**src/rtl/alu4_pkg.sv**
```systemverilog
// Shared definitions for the alu4 command sequencer: state encoding, opcode width
// and flag bit positions inside the {c,n,z,v} flag vector.
package alu4_pkg;

  localparam int unsigned OpW = 3;

  localparam int unsigned FlagC = 3;
  localparam int unsigned FlagN = 2;
  localparam int unsigned FlagZ = 1;
  localparam int unsigned FlagV = 0;

  typedef enum logic [1:0] {
    StIdle  = 2'd0,
    StIssue = 2'd1,
    StResp  = 2'd2
  } state_e;

endpackage

```
**src/rtl/alu4_cmd_seq_if.sv**
```systemverilog
// Command, response and alu4 connection bundle for the sequencer.
// master = command source / response sink / alu4 side, slave = the sequencer.
interface alu4_cmd_seq_if #(
  parameter int unsigned WIDTH = 4
);
  import alu4_pkg::*;

  logic             cmd_valid;
  logic             cmd_ready;
  logic             cmd_load;
  logic [OpW-1:0]   cmd_op;
  logic [1:0]       cmd_rd;
  logic [1:0]       cmd_ra;
  logic [1:0]       cmd_rb;
  logic             cmd_imm_en;
  logic [WIDTH-1:0] cmd_imm;

  logic [WIDTH-1:0] alu_a;
  logic [WIDTH-1:0] alu_b;
  logic [OpW-1:0]   alu_op;
  logic [WIDTH-1:0] alu_result;
  logic             alu_c;
  logic             alu_n;
  logic             alu_z;
  logic             alu_v;

  logic             rsp_valid;
  logic             rsp_ready;
  logic [WIDTH-1:0] rsp_result;
  logic [3:0]       rsp_flags;

  logic             busy;

  modport slave (
    input  cmd_valid, cmd_load, cmd_op, cmd_rd, cmd_ra, cmd_rb, cmd_imm_en, cmd_imm,
    input  alu_result, alu_c, alu_n, alu_z, alu_v,
    input  rsp_ready,
    output cmd_ready, alu_a, alu_b, alu_op, rsp_valid, rsp_result, rsp_flags, busy
  );

  modport master (
    output cmd_valid, cmd_load, cmd_op, cmd_rd, cmd_ra, cmd_rb, cmd_imm_en, cmd_imm,
    output alu_result, alu_c, alu_n, alu_z, alu_v,
    output rsp_ready,
    input  cmd_ready, alu_a, alu_b, alu_op, rsp_valid, rsp_result, rsp_flags, busy
  );

endinterface

```
**src/rtl/alu4_regfile.sv**
```systemverilog
// 4-entry operand register file: two combinational read ports, one synchronous
// write port, asynchronously cleared by reset.
module alu4_regfile #(
  parameter int unsigned WIDTH = 4
) (
  input  logic             clk,
  input  logic             reset,
  input  logic             we,
  input  logic [1:0]       waddr,
  input  logic [WIDTH-1:0] wdata,
  input  logic [1:0]       raddr_a,
  input  logic [1:0]       raddr_b,
  output logic [WIDTH-1:0] rdata_a,
  output logic [WIDTH-1:0] rdata_b
);

  logic [WIDTH-1:0] mem [4];

  always_ff @(posedge clk or posedge reset) begin
    if (reset) begin
      for (int i = 0; i < 4; i++) begin
        mem[i] <= '0;
      end
    end else if (we) begin
      mem[waddr] <= wdata;
    end
  end

  assign rdata_a = mem[raddr_a];
  assign rdata_b = mem[raddr_b];

endmodule

```
**src/rtl/alu4_cmd_seq.sv**
```systemverilog
// Command sequencer driving an external combinational alu4: one command in flight,
// operands sampled at acceptance, result and flags captured after SETTLE cycles.
module alu4_cmd_seq
  import alu4_pkg::*;
#(
  parameter int unsigned WIDTH  = 4,
  parameter int unsigned SETTLE = 1
) (
  input  logic          clk,
  input  logic          reset,
  alu4_cmd_seq_if.slave bus
);

  localparam logic [3:0] SettleInit = 4'(SETTLE - 1);

  state_e           state;
  logic [3:0]       cnt;
  logic [1:0]       rd_q;
  logic [WIDTH-1:0] alu_a_q;
  logic [WIDTH-1:0] alu_b_q;
  logic [OpW-1:0]   alu_op_q;
  logic [WIDTH-1:0] rsp_result_q;
  logic [3:0]       rsp_flags_q;

  logic             accept;
  logic             capture;
  logic             rf_we;
  logic [1:0]       rf_waddr;
  logic [WIDTH-1:0] rf_wdata;
  logic [WIDTH-1:0] rf_a;
  logic [WIDTH-1:0] rf_b;

  assign accept  = bus.cmd_valid && (state == StIdle);
  assign capture = (state == StIssue) && (cnt == 4'd0);

  // Loads write from the command bus in IDLE; ALU results write from the latched rd.
  always_comb begin
    rf_we    = (accept && bus.cmd_load) || capture;
    rf_waddr = rd_q;
    rf_wdata = bus.alu_result;
    if (state == StIdle) begin
      rf_waddr = bus.cmd_rd;
      rf_wdata = bus.cmd_imm;
    end
  end

  alu4_regfile #(
    .WIDTH(WIDTH)
  ) u_regfile (
    .clk    (clk),
    .reset  (reset),
    .we     (rf_we),
    .waddr  (rf_waddr),
    .wdata  (rf_wdata),
    .raddr_a(bus.cmd_ra),
    .raddr_b(bus.cmd_rb),
    .rdata_a(rf_a),
    .rdata_b(rf_b)
  );

  always_ff @(posedge clk or posedge reset) begin
    if (reset) begin
      state        <= StIdle;
      cnt          <= 4'd0;
      rd_q         <= 2'd0;
      alu_a_q      <= '0;
      alu_b_q      <= '0;
      alu_op_q     <= '0;
      rsp_result_q <= '0;
      rsp_flags_q  <= 4'd0;
    end else begin
      unique case (state)
        StIdle: begin
          if (accept) begin
            if (bus.cmd_load) begin
              rsp_result_q <= bus.cmd_imm;
              rsp_flags_q  <= 4'd0;
              state        <= StResp;
            end else begin
              alu_a_q  <= rf_a;
              alu_b_q  <= bus.cmd_imm_en ? bus.cmd_imm : rf_b;
              alu_op_q <= bus.cmd_op;
              rd_q     <= bus.cmd_rd;
              cnt      <= SettleInit;
              state    <= StIssue;
            end
          end
        end
        StIssue: begin
          if (cnt != 4'd0) begin
            cnt <= cnt - 4'd1;
          end else begin
            rsp_result_q       <= bus.alu_result;
            rsp_flags_q[FlagC] <= bus.alu_c;
            rsp_flags_q[FlagN] <= bus.alu_n;
            rsp_flags_q[FlagZ] <= bus.alu_z;
            rsp_flags_q[FlagV] <= bus.alu_v;
            state              <= StResp;
          end
        end
        StResp: begin
          if (bus.rsp_ready) begin
            state <= StIdle;
          end
        end
        default: state <= StIdle;
      endcase
    end
  end

  // Gated by reset so every output reads 0 while reset is held.
  assign bus.cmd_ready  = (state == StIdle) && !reset;
  assign bus.rsp_valid  = (state == StResp);
  assign bus.busy       = (state != StIdle);
  assign bus.alu_a      = alu_a_q;
  assign bus.alu_b      = alu_b_q;
  assign bus.alu_op     = alu_op_q;
  assign bus.rsp_result = rsp_result_q;
  assign bus.rsp_flags  = rsp_flags_q;

endmodule

```
**src/flat_wrapper.sv**
```systemverilog
// flat-port wrapper written by rule: the top's interface ports become plain ports
module alu4_cmd_seq_flat import alu4_pkg::*;
#(
  parameter int unsigned WIDTH  = 4,
  parameter int unsigned SETTLE = 1
)
  (clk, reset, bus_cmd_valid, bus_cmd_load, bus_cmd_op, bus_cmd_rd, bus_cmd_ra, bus_cmd_rb, bus_cmd_imm_en, bus_cmd_imm, bus_alu_result, bus_alu_c, bus_alu_n, bus_alu_z, bus_alu_v, bus_rsp_ready, bus_cmd_ready, bus_alu_a, bus_alu_b, bus_alu_op, bus_rsp_valid, bus_rsp_result, bus_rsp_flags, bus_busy);
  alu4_cmd_seq_if #(.WIDTH(WIDTH)) bus_i ();
  input  logic clk;
  input  logic reset;
  input wire logic [$bits(bus_i.cmd_valid)-1:0] bus_cmd_valid;
  input wire logic [$bits(bus_i.cmd_load)-1:0] bus_cmd_load;
  input wire logic [$bits(bus_i.cmd_op)-1:0] bus_cmd_op;
  input wire logic [$bits(bus_i.cmd_rd)-1:0] bus_cmd_rd;
  input wire logic [$bits(bus_i.cmd_ra)-1:0] bus_cmd_ra;
  input wire logic [$bits(bus_i.cmd_rb)-1:0] bus_cmd_rb;
  input wire logic [$bits(bus_i.cmd_imm_en)-1:0] bus_cmd_imm_en;
  input wire logic [$bits(bus_i.cmd_imm)-1:0] bus_cmd_imm;
  input wire logic [$bits(bus_i.alu_result)-1:0] bus_alu_result;
  input wire logic [$bits(bus_i.alu_c)-1:0] bus_alu_c;
  input wire logic [$bits(bus_i.alu_n)-1:0] bus_alu_n;
  input wire logic [$bits(bus_i.alu_z)-1:0] bus_alu_z;
  input wire logic [$bits(bus_i.alu_v)-1:0] bus_alu_v;
  input wire logic [$bits(bus_i.rsp_ready)-1:0] bus_rsp_ready;
  output wire logic [$bits(bus_i.cmd_ready)-1:0] bus_cmd_ready;
  output wire logic [$bits(bus_i.alu_a)-1:0] bus_alu_a;
  output wire logic [$bits(bus_i.alu_b)-1:0] bus_alu_b;
  output wire logic [$bits(bus_i.alu_op)-1:0] bus_alu_op;
  output wire logic [$bits(bus_i.rsp_valid)-1:0] bus_rsp_valid;
  output wire logic [$bits(bus_i.rsp_result)-1:0] bus_rsp_result;
  output wire logic [$bits(bus_i.rsp_flags)-1:0] bus_rsp_flags;
  output wire logic [$bits(bus_i.busy)-1:0] bus_busy;
  assign bus_i.cmd_valid = bus_cmd_valid;
  assign bus_i.cmd_load = bus_cmd_load;
  assign bus_i.cmd_op = bus_cmd_op;
  assign bus_i.cmd_rd = bus_cmd_rd;
  assign bus_i.cmd_ra = bus_cmd_ra;
  assign bus_i.cmd_rb = bus_cmd_rb;
  assign bus_i.cmd_imm_en = bus_cmd_imm_en;
  assign bus_i.cmd_imm = bus_cmd_imm;
  assign bus_i.alu_result = bus_alu_result;
  assign bus_i.alu_c = bus_alu_c;
  assign bus_i.alu_n = bus_alu_n;
  assign bus_i.alu_z = bus_alu_z;
  assign bus_i.alu_v = bus_alu_v;
  assign bus_i.rsp_ready = bus_rsp_ready;
  assign bus_cmd_ready = bus_i.cmd_ready;
  assign bus_alu_a = bus_i.alu_a;
  assign bus_alu_b = bus_i.alu_b;
  assign bus_alu_op = bus_i.alu_op;
  assign bus_rsp_valid = bus_i.rsp_valid;
  assign bus_rsp_result = bus_i.rsp_result;
  assign bus_rsp_flags = bus_i.rsp_flags;
  assign bus_busy = bus_i.busy;
  alu4_cmd_seq #(.WIDTH(WIDTH), .SETTLE(SETTLE)) u_core (.clk(clk), .reset(reset), .bus(bus_i));
endmodule
```
**config.mk**
```make
export PLATFORM = ihp-sg13g2
export DESIGN_NAME = alu4_cmd_seq_flat
export DESIGN_NICKNAME = d
export VERILOG_FILES = /design/src/rtl/alu4_pkg.sv /design/src/rtl/alu4_cmd_seq_if.sv /design/src/rtl/alu4_regfile.sv /design/src/rtl/alu4_cmd_seq.sv /design/src/flat_wrapper.sv
export SDC_FILE = /design/constraint.sdc
export NUM_CORES = 1
export LEC_CHECK = 0
export BUFFER_PORTS_ARGS = -buffer_cell sg13g2_buf_1
export CORE_ASPECT_RATIO = 0.8
export CORE_MARGIN = 30
export CORE_UTILIZATION = 55
export CTS_CLUSTER_SIZE = 7
export DETAILED_ROUTE_END_ITERATION = 7
export GPL_TIMING_DRIVEN = 1
export HOLD_SLACK_MARGIN = 0.02
export PLACE_DENSITY_LB_ADDON = 0.3
export SLEW_MARGIN = 25
export SYNTH_ARGS = -nofsm -noshare
export SYNTH_HDL_FRONTEND = slang
export SYNTH_SLANG_ARGS = --single-unit
export TNS_END_PERCENT = 50
```
**constraint.sdc**
```tcl
create_clock -name clk -period 2.64 [get_ports clk]
set_clock_uncertainty 0.15 [all_clocks]
set_input_delay 0.264 -clock clk [delete_from_list [all_inputs] [get_ports clk]]
set_output_delay 0.264 -clock clk [all_outputs]
set_load 0.01 [all_outputs]
```
==> reports/results.ini, run 1 <==
[outcome]
outcome = finished clean

[floorplanning]
pin_count = 49
core_area_sq_um = 6580
tap_cells = 0
fp.dieW_um = 152
rows = 19
start_util_pct = 57.0
die_h_um = 134
dieArea_sq_um = 20400

[sta]
fmaxAchievable_mhz = 653
drv_fanout = 0
tightest_slew_ns = 0.289
timing.hold.ws_ns = 0.0477
drv_slew = 0
finalHoldViolCount = 0
layout_min_cycle_time_ns = 1.53
setup_tns_ns = 0
finalSetupViolations = 0
period_share_pct = 58.0
rsz0062_at_grt = no
slew_headroom_pct = 88.5

[cts]
cts_setup_buffers = 0
cts_hold_buf = 0
clock_latency_ns = 0.23
clockRootBuffer = buf_4
cts_buffers = 9
cts_resized = 0
clockBufferDepth = 2
clkTransAtPathRegs_ns = 0.05
cts_num_sinks = 43
cts_tree = built
cts_htree_levels = 3

[cells_and_area]
drive_above_1_share_pct = 5.51
final_common_cell = buf_1
layout_common_cells = buf_1 (61), dfrbpq_1 (43), mux2_1 (38)
filler_cell_count = 314
regArea_sq_um = 2110
finalNonFillerCells = 236
antenna_cells = 0
area_growth_pct = 15.2
multiInputGateArea_sq_um = 1540
final_util_pct = 65.6
final_nets = 260

[power]
report.power.total_uw = 2400
power.density_nw_per_um2 = 555
max-vdd-ir-drop_mv = 4.60
p_leak_uw = 0.167

[synth]
ys_seq_elements = 43
ys_seq_area_share_pct = 56.2
synth_compound_area_share_pct = 6.53
synth_top_area_share_pct = 56.2
ys_top_cells_by_area = dfrbpq_1 (56%), mux2_1 (18%), mux4_1 (8.1%), nand3_1 (2.9%), a21oi_1 (2.2%)
yosys.area.top_type = dfrbpq_1
muxShareOfSynthArea_pct = 26.5
synth_area_per_cell_sq_um = 22.7
synth_comb_area_leader = multiplexers
netlist_area_sq_um = 3750
synth_nets = 192
synth-simple-area-share_pct = 7.93
synth_xor_area_share_pct = 0
syn_inst = 165
yosysUniqueCellTypes = 20
ys_warn_count = 1

[setup_path]
critPathMaxStageDelay_ns = 0.24
crit_slowest_cell = dfrbpq_1
worstPathArrival_ns = 1.48
cp-end-kind = flop
cp.required_ns = 2.59
path_cells = nor2_2 -> buf_1 -> nand3_1 -> nand2_2 -> buf_1 -> buf_1 -> nand3_1 -> o21ai_1
path_max_fanout = 8
cpLargestDelayFamily = buffers and inverters
start_kind = flop
crit_top_cell = buf_1
worst-setup-path-type = reg2reg
cp_num_buf_inv = 3

[grt]
antenna_found_initial = 0
track_usage_pct = 5.27
grt_use_metal3_pct = 8.78
grt_pass1_wl_um = 11700
grt-ovfl-total = 0
grt_max_degree = 9
grt_use_metal4_pct = 0.336
first_global_vias = 1629
use_metal2_pct = 12.4
busiest_layer = Metal2

[routing]
vias_per_cell = 6.40
drc = 0
wl_per_cell_um = 32.8
firstDrtPassIters = 4
ant_nets = 0
wirelength_um = 7730
vias = 1511
drt_iter0_markers = 56

[place]
place_inst = 222
place_congestion = 0.564
port_buffers = 48
dp_hpwl_um = 6340

[run]
drv_cap = 0

[min_path]
min_path_type = in2reg

==> path summary, 6_finish.rpt <==
kind / startpoint / end / slack (ns) / cells past startpoint
max: u_core.state[1]$_DFFE_PP0P_ / u_core.bus.rsp_flags[2]$_DFFE_PP0P_ / 1.11 / 8
min: bus_alu_z / u_core.bus.rsp_flags[1]$_DFFE_PP0P_ / 0.05 / 3
max reg2reg: u_core.state[1]$_DFFE_PP0P_ / u_core.bus.rsp_flags[2]$_DFFE_PP0P_ / 1.11 / 8
min reg2reg: u_core.bus.alu_b[2]$_DFFE_PP0P_ / u_core.bus.alu_b[2]$_DFFE_PP0P_ / 0.15 / 2
max in group asynchronous: reset / u_core.bus.alu_a[2]$_DFFE_PP0P_ / 1.61 / 4
min in group asynchronous: reset / u_core.bus.alu_b[1]$_DFFE_PP0P_ / 0.22 / 2
==> area by class of cell <==
cell class,count,area share [%]
clock buffer,9,3.02
clock inverter,5,0.630
inverter,14,1.81
multi-input combinational,104,35.6
sequential,43,48.7
timing repair buffer,61,10.2
==> cell families (layout without fill, tap and decap cells) <==
group,Yosys count,after routing
and+or+nand+nor,33,33
AOI/OAI and AO/OA,25,25
muxes,46,46
buffers and inverters,18,89
DFF,43,43
==> per-stage QoR <==
step	worst slack, ns	instance area (sq um)
2_1_floorplan	1.27	3750
3_3_place_gp	1.23	4160
3_5_place_dp	1.14	4160
4_1_cts	1.11	4320
5_1_grt	0.987	4320
6_report	1.11	4320
==> flip-flops by register name, summed over array words and instances (netlist names) <==
signal / cells
u_core.state: 2
u_core.bus.alu_b: 4
u_core.bus.rsp_result: 4
u_core.bus.alu_op: 3
u_core.bus.alu_a: 4
u_core.u_regfile.mem: 16
u_core.rd_q: 2
u_core.cnt: 4
u_core.bus.rsp_flags: 4
==> synth_stat cells (all sizes together) <==
master  count
a22oi       6
nand2       2
inv        14
mux4        8
nand2b      5
o21ai       8
nor2b       5
and2        2
buf         4
nor2        5
nand3      12
a21oi       9
mux2       38
a21o        2
dfrbpq     43
or2         2
==> worst min-delay path: stages <==
cell	delay, ns
buf_1	0.05
nand3_1	0.04
o21ai_1	0.04
==> metal layers <==
metal,up-vias,wire length (um)
Metal1,775,-
Metal2,687,3760
Metal3,49,3610
Metal4,0,361
Metal5,-,0
==> report_power, final <==
part           switching [uW]  internal, uW  total [uW]
Combinational             330           381         711
Clock                     145           131         276
Sequential                129          1280        1410
Total                     604          1800        2400
Power figures use the tool's default switching activity.
==> inputs of run 2 (changes only) <==
--- a/config.mk
+++ b/config.mk
@@ -8,7 +8,7 @@
 export BUFFER_PORTS_ARGS = -buffer_cell sg13g2_buf_1
 export CORE_ASPECT_RATIO = 0.8
 export CORE_MARGIN = 30
-export CORE_UTILIZATION = 55
+export CORE_UTILIZATION = 54
 export CTS_CLUSTER_SIZE = 7
 export DETAILED_ROUTE_END_ITERATION = 7
 export GPL_TIMING_DRIVEN = 1
==> constraint.sdc (replaced) <==
create_clock -name clk -period 1.6 [get_ports clk]
set_clock_uncertainty 0.15 [all_clocks]
set_input_delay 0.16 -clock clk [delete_from_list [all_inputs] [get_ports clk]]
set_output_delay 0.16 -clock clk [all_outputs]
set_load 0.01 [all_outputs]
==> run 2 against run 1 <==
Compared with the run above:
- flip-flop and latch count unchanged
- clock power increased by 62%
- utilization increased by 2.0 points
- wire length decreased by 2.6%
- register-to-register slack got worse by 0.97 ns
- fmax increased by 4.7%
- final cell count increased by 5.1%
- critical path depth decreased by 1
- power increased by 65%
- via count increased by 1.5%
- global-route usage decreased by 0.15 points
- non-clock buffer count increased by 12
- critical path type unchanged
- critical endpoint is now u_core.bus.rsp_flags[1]$_DFFE_PP0P_
- largest power group unchanged
- highest routed layer unchanged
==> reports/results.ini, run 2 (synthesis results as in run 1) <==
[sta]
rsz0062_at_grt = no
period_share_pct = 91.4
slew_headroom_pct = 88.3
finalSetupViolations = 0
tightest_slew_ns = 0.294
drv_fanout = 0
drv_slew = 0
setup_tns_ns = 0
finalHoldViolCount = 0
fmaxAchievable_mhz = 684
layout_min_cycle_time_ns = 1.46

[min_path]
hold_depth = 3
hp-start = bus_cmd_imm[1]
min_path_type = in2reg

[run]
drv_cap = 0

[setup_path]
reg2reg_depth = 7
cp-end-kind = flop
path_max_fanout = 7
worstPathArrival_ns = 1.40
r2r-start = u_core.cnt[0]$_DFFE_PP0P_
reg2reg_slack_ns = 0.14
start_kind = flop
worst-setup-path-type = reg2reg
crit_start = u_core.cnt[0]$_DFFE_PP0P_
cp.required_ns = 1.54

[floorplanning]
dieArea_sq_um = 20600
die_h_um = 135
fp.dieW_um = 153
rows = 19
core_area_sq_um = 6650
tap_cells = 0
start_util_pct = 56.4
pin_count = 49

[cells_and_area]
top_register = u_core.u_regfile.mem
largest_register_ffs = 16
layout_common_cells = buf_1 (61), dfrbpq_1 (43), mux2_1 (38)
filler_cell_count = 304
multiInputGateArea_sq_um = 1540
area_growth_pct = 20.1
final_common_cell = buf_1
finalNonFillerCells = 248
design_area_sq_um = 4500
antenna_cells = 0
drive_above_1_share_pct = 6.05
final_nets = 272
regArea_sq_um = 2110

[grt]
antenna_found_initial = 0
track_usage_pct = 5.12
busiest_layer = Metal2
grt_pass1_wl_um = 11700
grt-ovfl-total = 0
use_metal2_pct = 12.5
first_global_vias = 1677
grt_max_degree = 9
grt_use_metal3_pct = 8.40
grt_use_metal4_pct = 0.0670

[routing]
wl_metal2_um = 4000
vias = 1533
drt_iter0_markers = 52
vias_per_cell = 6.18
dr_wl_metal3_um = 3440
ant_nets = 0
firstDrtPassIters = 4
wl_per_cell_um = 30.4
wl_metal4_um = 89
wirelength_um = 7530
drc = 0

[cts]
cts_num_sinks = 43
clkTransAtPathRegs_ns = 0.05
clockRootBuffer = buf_4
cts_resized = 0
cts_htree_levels = 3
clock_latency_ns = 0.22
cts_buffers = 9
cts_tree = built
clockBufferDepth = 2
cts_setup_buffers = 0
cts_hold_buf = 10

[place]
place_congestion = 0.561
placed_cell_area_sq_um = 4180
dp_hpwl_um = 6140
place_inst = 224
port_buffers = 48

[power]
power.density_nw_per_um2 = 881
p_leak_uw = 0.164
max-vdd-ir-drop_mv = 5.42

[outcome]
outcome = finished clean

==> run 2: where the power goes <==
part           switching, uW  internal [uW]
logic                    547            645
clock network            230            216
registers                211           2120
==> run 2: worst max-delay path, cell delays in order, from the launching register on <==
cell and delay, ns:
dfrbpq_1 0.21, nor2_1 0.16, nand3_1 0.19, nand2_2 0.13
buf_1 0.17, buf_1 0.16, nand3_1 0.11, o21ai_1 0.05
==> run 2: worst paths after layout <==
check / to
min: u_core.bus.alu_b[1]$_DFFE_PP0P_
max in group asynchronous: u_core.bus.rsp_result[1]$_DFFE_PP0P_
min in group asynchronous: u_core.rd_q[1]$_DFFE_PP0P_
max: u_core.bus.rsp_flags[1]$_DFFE_PP0P_
max reg2reg: u_core.bus.rsp_flags[1]$_DFFE_PP0P_
min reg2reg: u_core.cnt[3]$_DFFE_PP0P_
==> run 2: stage by stage <==
stage / util [%] / power [uW] / setup WS [ns] / hold slack (ns)
6_report: 67.7 / 3970 / 0.138 / 0.0455
2_1_floorplan: - / 3110 / 0.332 / 0.109
3_5_place_dp: 62.9 / 3530 / 0.190 / 0.140
4_1_cts: 67.7 / 4000 / 0.161 / 0.0374
3_3_place_gp: 62.9 / 3470 / 0.262 / 0.133
5_1_grt: 67.7 / 4160 / 0.0153 / 0.0550
==> run 2: area by class of cell <==
| type | count | share of cell area (%) |
|---|---|---|
| Clock buffer | 9 | 2.90 |
| Clock inverter | 5 | 0.604 |
| Inverter | 14 | 1.73 |
| Multi-Input combinational cell | 104 | 34.1 |
| Sequential cell | 43 | 46.8 |
| Timing Repair Buffer | 73 | 13.9 |
==> run 2: metal layers <==
metal,up-vias,share of wire (%)
Metal2,707,53
Metal5,-,0
Metal3,24,46
Metal4,0,1.2
Metal1,802,-
==> inputs of run 3 (changes only) <==
--- a/config.mk
+++ b/config.mk
@@ -6,14 +6,17 @@
 export NUM_CORES = 1
 export LEC_CHECK = 0
 export BUFFER_PORTS_ARGS = -buffer_cell sg13g2_buf_1
+export CELL_PAD_IN_SITES_DETAIL_PLACEMENT = 1
+export CELL_PAD_IN_SITES_GLOBAL_PLACEMENT = 1
 export CORE_ASPECT_RATIO = 0.8
 export CORE_MARGIN = 30
-export CORE_UTILIZATION = 54
+export CORE_UTILIZATION = 45
 export CTS_CLUSTER_SIZE = 7
 export DETAILED_ROUTE_END_ITERATION = 7
 export GPL_TIMING_DRIVEN = 1
 export HOLD_SLACK_MARGIN = 0.02
 export PLACE_DENSITY_LB_ADDON = 0.3
+export RECOVER_POWER = 100
 export SLEW_MARGIN = 25
 export SYNTH_ARGS = -nofsm -noshare
 export SYNTH_HDL_FRONTEND = slang
==> run 3 against run 2 <==
Compared with the run above:
- sequential power about the same
- largest cell class unchanged
- design area down 0.44%
- flip-flop and latch count unchanged
- combinational power about the same
- final cell count down 0.40%
==> reports/results.ini, run 3 (synthesis results as in run 1) <==
[outcome]
outcome = finished clean

[routing]
vias_per_cell = 6.28
drt_iter0_markers = 84
wl_per_cell_um = 33.3
vias = 1551
drc = 0
ant_nets = 0
wirelength_um = 8220
firstDrtPassIters = 4

[grt]
antenna_found_initial = 0
grt_max_degree = 9
grt_pass1_wl_um = 12500
track_usage_pct = 5.01
first_global_vias = 1746
grt-ovfl-total = 0

[min_path]
min_path_type = in2reg
hp-start = bus_cmd_valid
hold_depth = 3
hold_end = u_core.state[1]$_DFFE_PP0P_

[floorplanning]
start_util_pct = 46.4
dieArea_sq_um = 23000
tap_cells = 0
rows = 21
core_area_sq_um = 8080
pin_count = 49
die_h_um = 142
fp.dieW_um = 162

[cells_and_area]
final_common_cell = buf_1
drive_above_1_share_pct = 5.26
top_register = u_core.u_regfile.mem
final_nets = 271
area_growth_pct = 19.5
antenna_cells = 0
finalNonFillerCells = 247
largest_register_ffs = 16
layout_common_cells = buf_1 (62), dfrbpq_1 (43), mux2_1 (38)
regArea_sq_um = 2110
filler_cell_count = 514
multiInputGateArea_sq_um = 1540

[setup_path]
reg2reg_depth = 7
reg2reg_slack_ns = 0.12
cp-end-kind = flop
path_cells = nor2b_2 -> nand3_1 -> nand2_2 -> buf_1 -> buf_2 -> nand3_1 -> o21ai_1
cp.required_ns = 1.54
r2r-start = u_core.state[0]$_DFFE_PP0P_
crit_slowest_cell = dfrbpq_1
timing.rr.end = u_core.bus.rsp_flags[0]$_DFFE_PP0P_
critPathMaxStageDelay_ns = 0.24
path_max_fanout = 8
crit_top_cell = nand3_1
worst-setup-path-type = reg2reg
worstPathArrival_ns = 1.42
start_kind = flop

[run]
drv_cap = 0

[place]
port_buffers = 48
dp_hpwl_um = 6820
place_congestion = 0.564
place_inst = 223

[cts]
clockBufferDepth = 2
cts_num_sinks = 43
clockRootBuffer = buf_4
cts_htree_levels = 3
cts_tree = built
clock_latency_ns = 0.23
cts_buffers = 9
clkTransAtPathRegs_ns = 0.05

[power]
power.density_nw_per_um2 = 891
power_frac_clock_pct = 11.6
p_seq_share_pct = 58.4
p_leak_uw = 0.228
p_switching_uw = 1020
p_int_uw = 2980
max-vdd-ir-drop_mv = 5.32
power_frac_comb_pct = 30.0
p_sw_share_pct = 25.5

[sta]
timing.hold.ws_ns = 0.0422
rsz0062_at_grt = no
slew_headroom_pct = 89.3
layout_min_cycle_time_ns = 1.48
drv_slew = 0
finalHoldViolCount = 0
period_share_pct = 92.4
setup_tns_ns = 0
drv_fanout = 0
fmaxAchievable_mhz = 676
finalSetupViolations = 0
tightest_slew_ns = 0.269

run 3: cell types whose count changed in the layout (fill, tap and decap cells not counted), sizes merged:
cell / delta
dlygate4sd3: -1
run 3: repair_timing:
item	4_1_cts	5_1_grt
gates resized for setup	0	1
endpoints found under the setup margin	0	4
setup buffers	0	1
hold buffers	9	0
endpoints found under the hold margin	9	0
run 3: layout make-up:
| class | instances | share of cell area [%] |
|---|---|---|
| flip-flops and latches | 43 | 47.0 |
| multi-input cells | 104 | 34.3 |
| repair buffers | 72 | 13.5 |
| clock buffers | 9 | 2.91 |
| inverters | 14 | 1.70 |
| clock inverters | 5 | 0.607 |
run 3: how the worst max path moves through the flow:
stage | slack, ns | cells past startpoint | from | end
final | 0.12 | 7 | u_core.state[0]$_DFFE_PP0P_ | u_core.bus.rsp_flags[0]$_DFFE_PP0P_
after global routing | 0.01 | 7 | u_core.state[0]$_DFFE_PP0P_ | u_core.bus.rsp_flags[3]$_DFFE_PP0P_
after CTS | 0.06 | 7 | u_core.state[0]$_DFFE_PP0P_ | u_core.bus.rsp_flags[3]$_DFFE_PP0P_
after detailed placement | 0.06 | 7 | u_core.state[0]$_DFFE_PP0P_ | u_core.bus.rsp_flags[2]$_DFFE_PP0P_
after global placement | 0.21 | 7 | u_core.state[0]$_DFFE_PP0P_ | u_core.bus.rsp_flags[0]$_DFFE_PP0P_
after floorplan | 0.33 | 1 | reset | u_core.bus.alu_a[0]$_DFFE_PP0P_
run 3: power by group through the flow:
stage	Clock, uW	Combinational, uW	Sequential, uW
global placement	0	1160	2320
floorplan	0	780	2330
detailed placement	0	1210	2350
global route	506	1330	2380
CTS	472	1230	2340
finish	464	1200	2330
run 3: worst max-delay path: cells and delay by family (launching register included):
kind                   cells  cell delay (ns)
and+or+nand+nor            4             0.59
buffers and inverters      2             0.32
DFF                        1             0.24
AOI/OAI and AO/OA          1             0.06
run 3: per-stage QoR:
| stage | util [%] | setup WS [ns] | power, uW | cell area (sq um) |
|---|---|---|---|---|
| 2_1_floorplan | - | 0.332 | 3110 | 3750 |
| 3_3_place_gp | 51.7 | 0.206 | 3490 | 4170 |
| 3_5_place_dp | 51.7 | 0.0595 | 3560 | 4170 |
| 4_1_cts | 55.5 | 0.0585 | 4040 | 4480 |
| 5_1_grt | 55.5 | 0.0101 | 4210 | 4480 |
| 6_report | 55.5 | 0.122 | 4000 | 4480 |
run 3: routing by layer:
metal   up-vias  track usage, %  wire length [um]  part of all wire, %
Metal1      799               -                 -                    -
Metal2      744            11.8              4230                   51
Metal3        8            8.57              3950                   48
Metal4        0               0                41                 0.50
Metal5        -               0                 0                    0
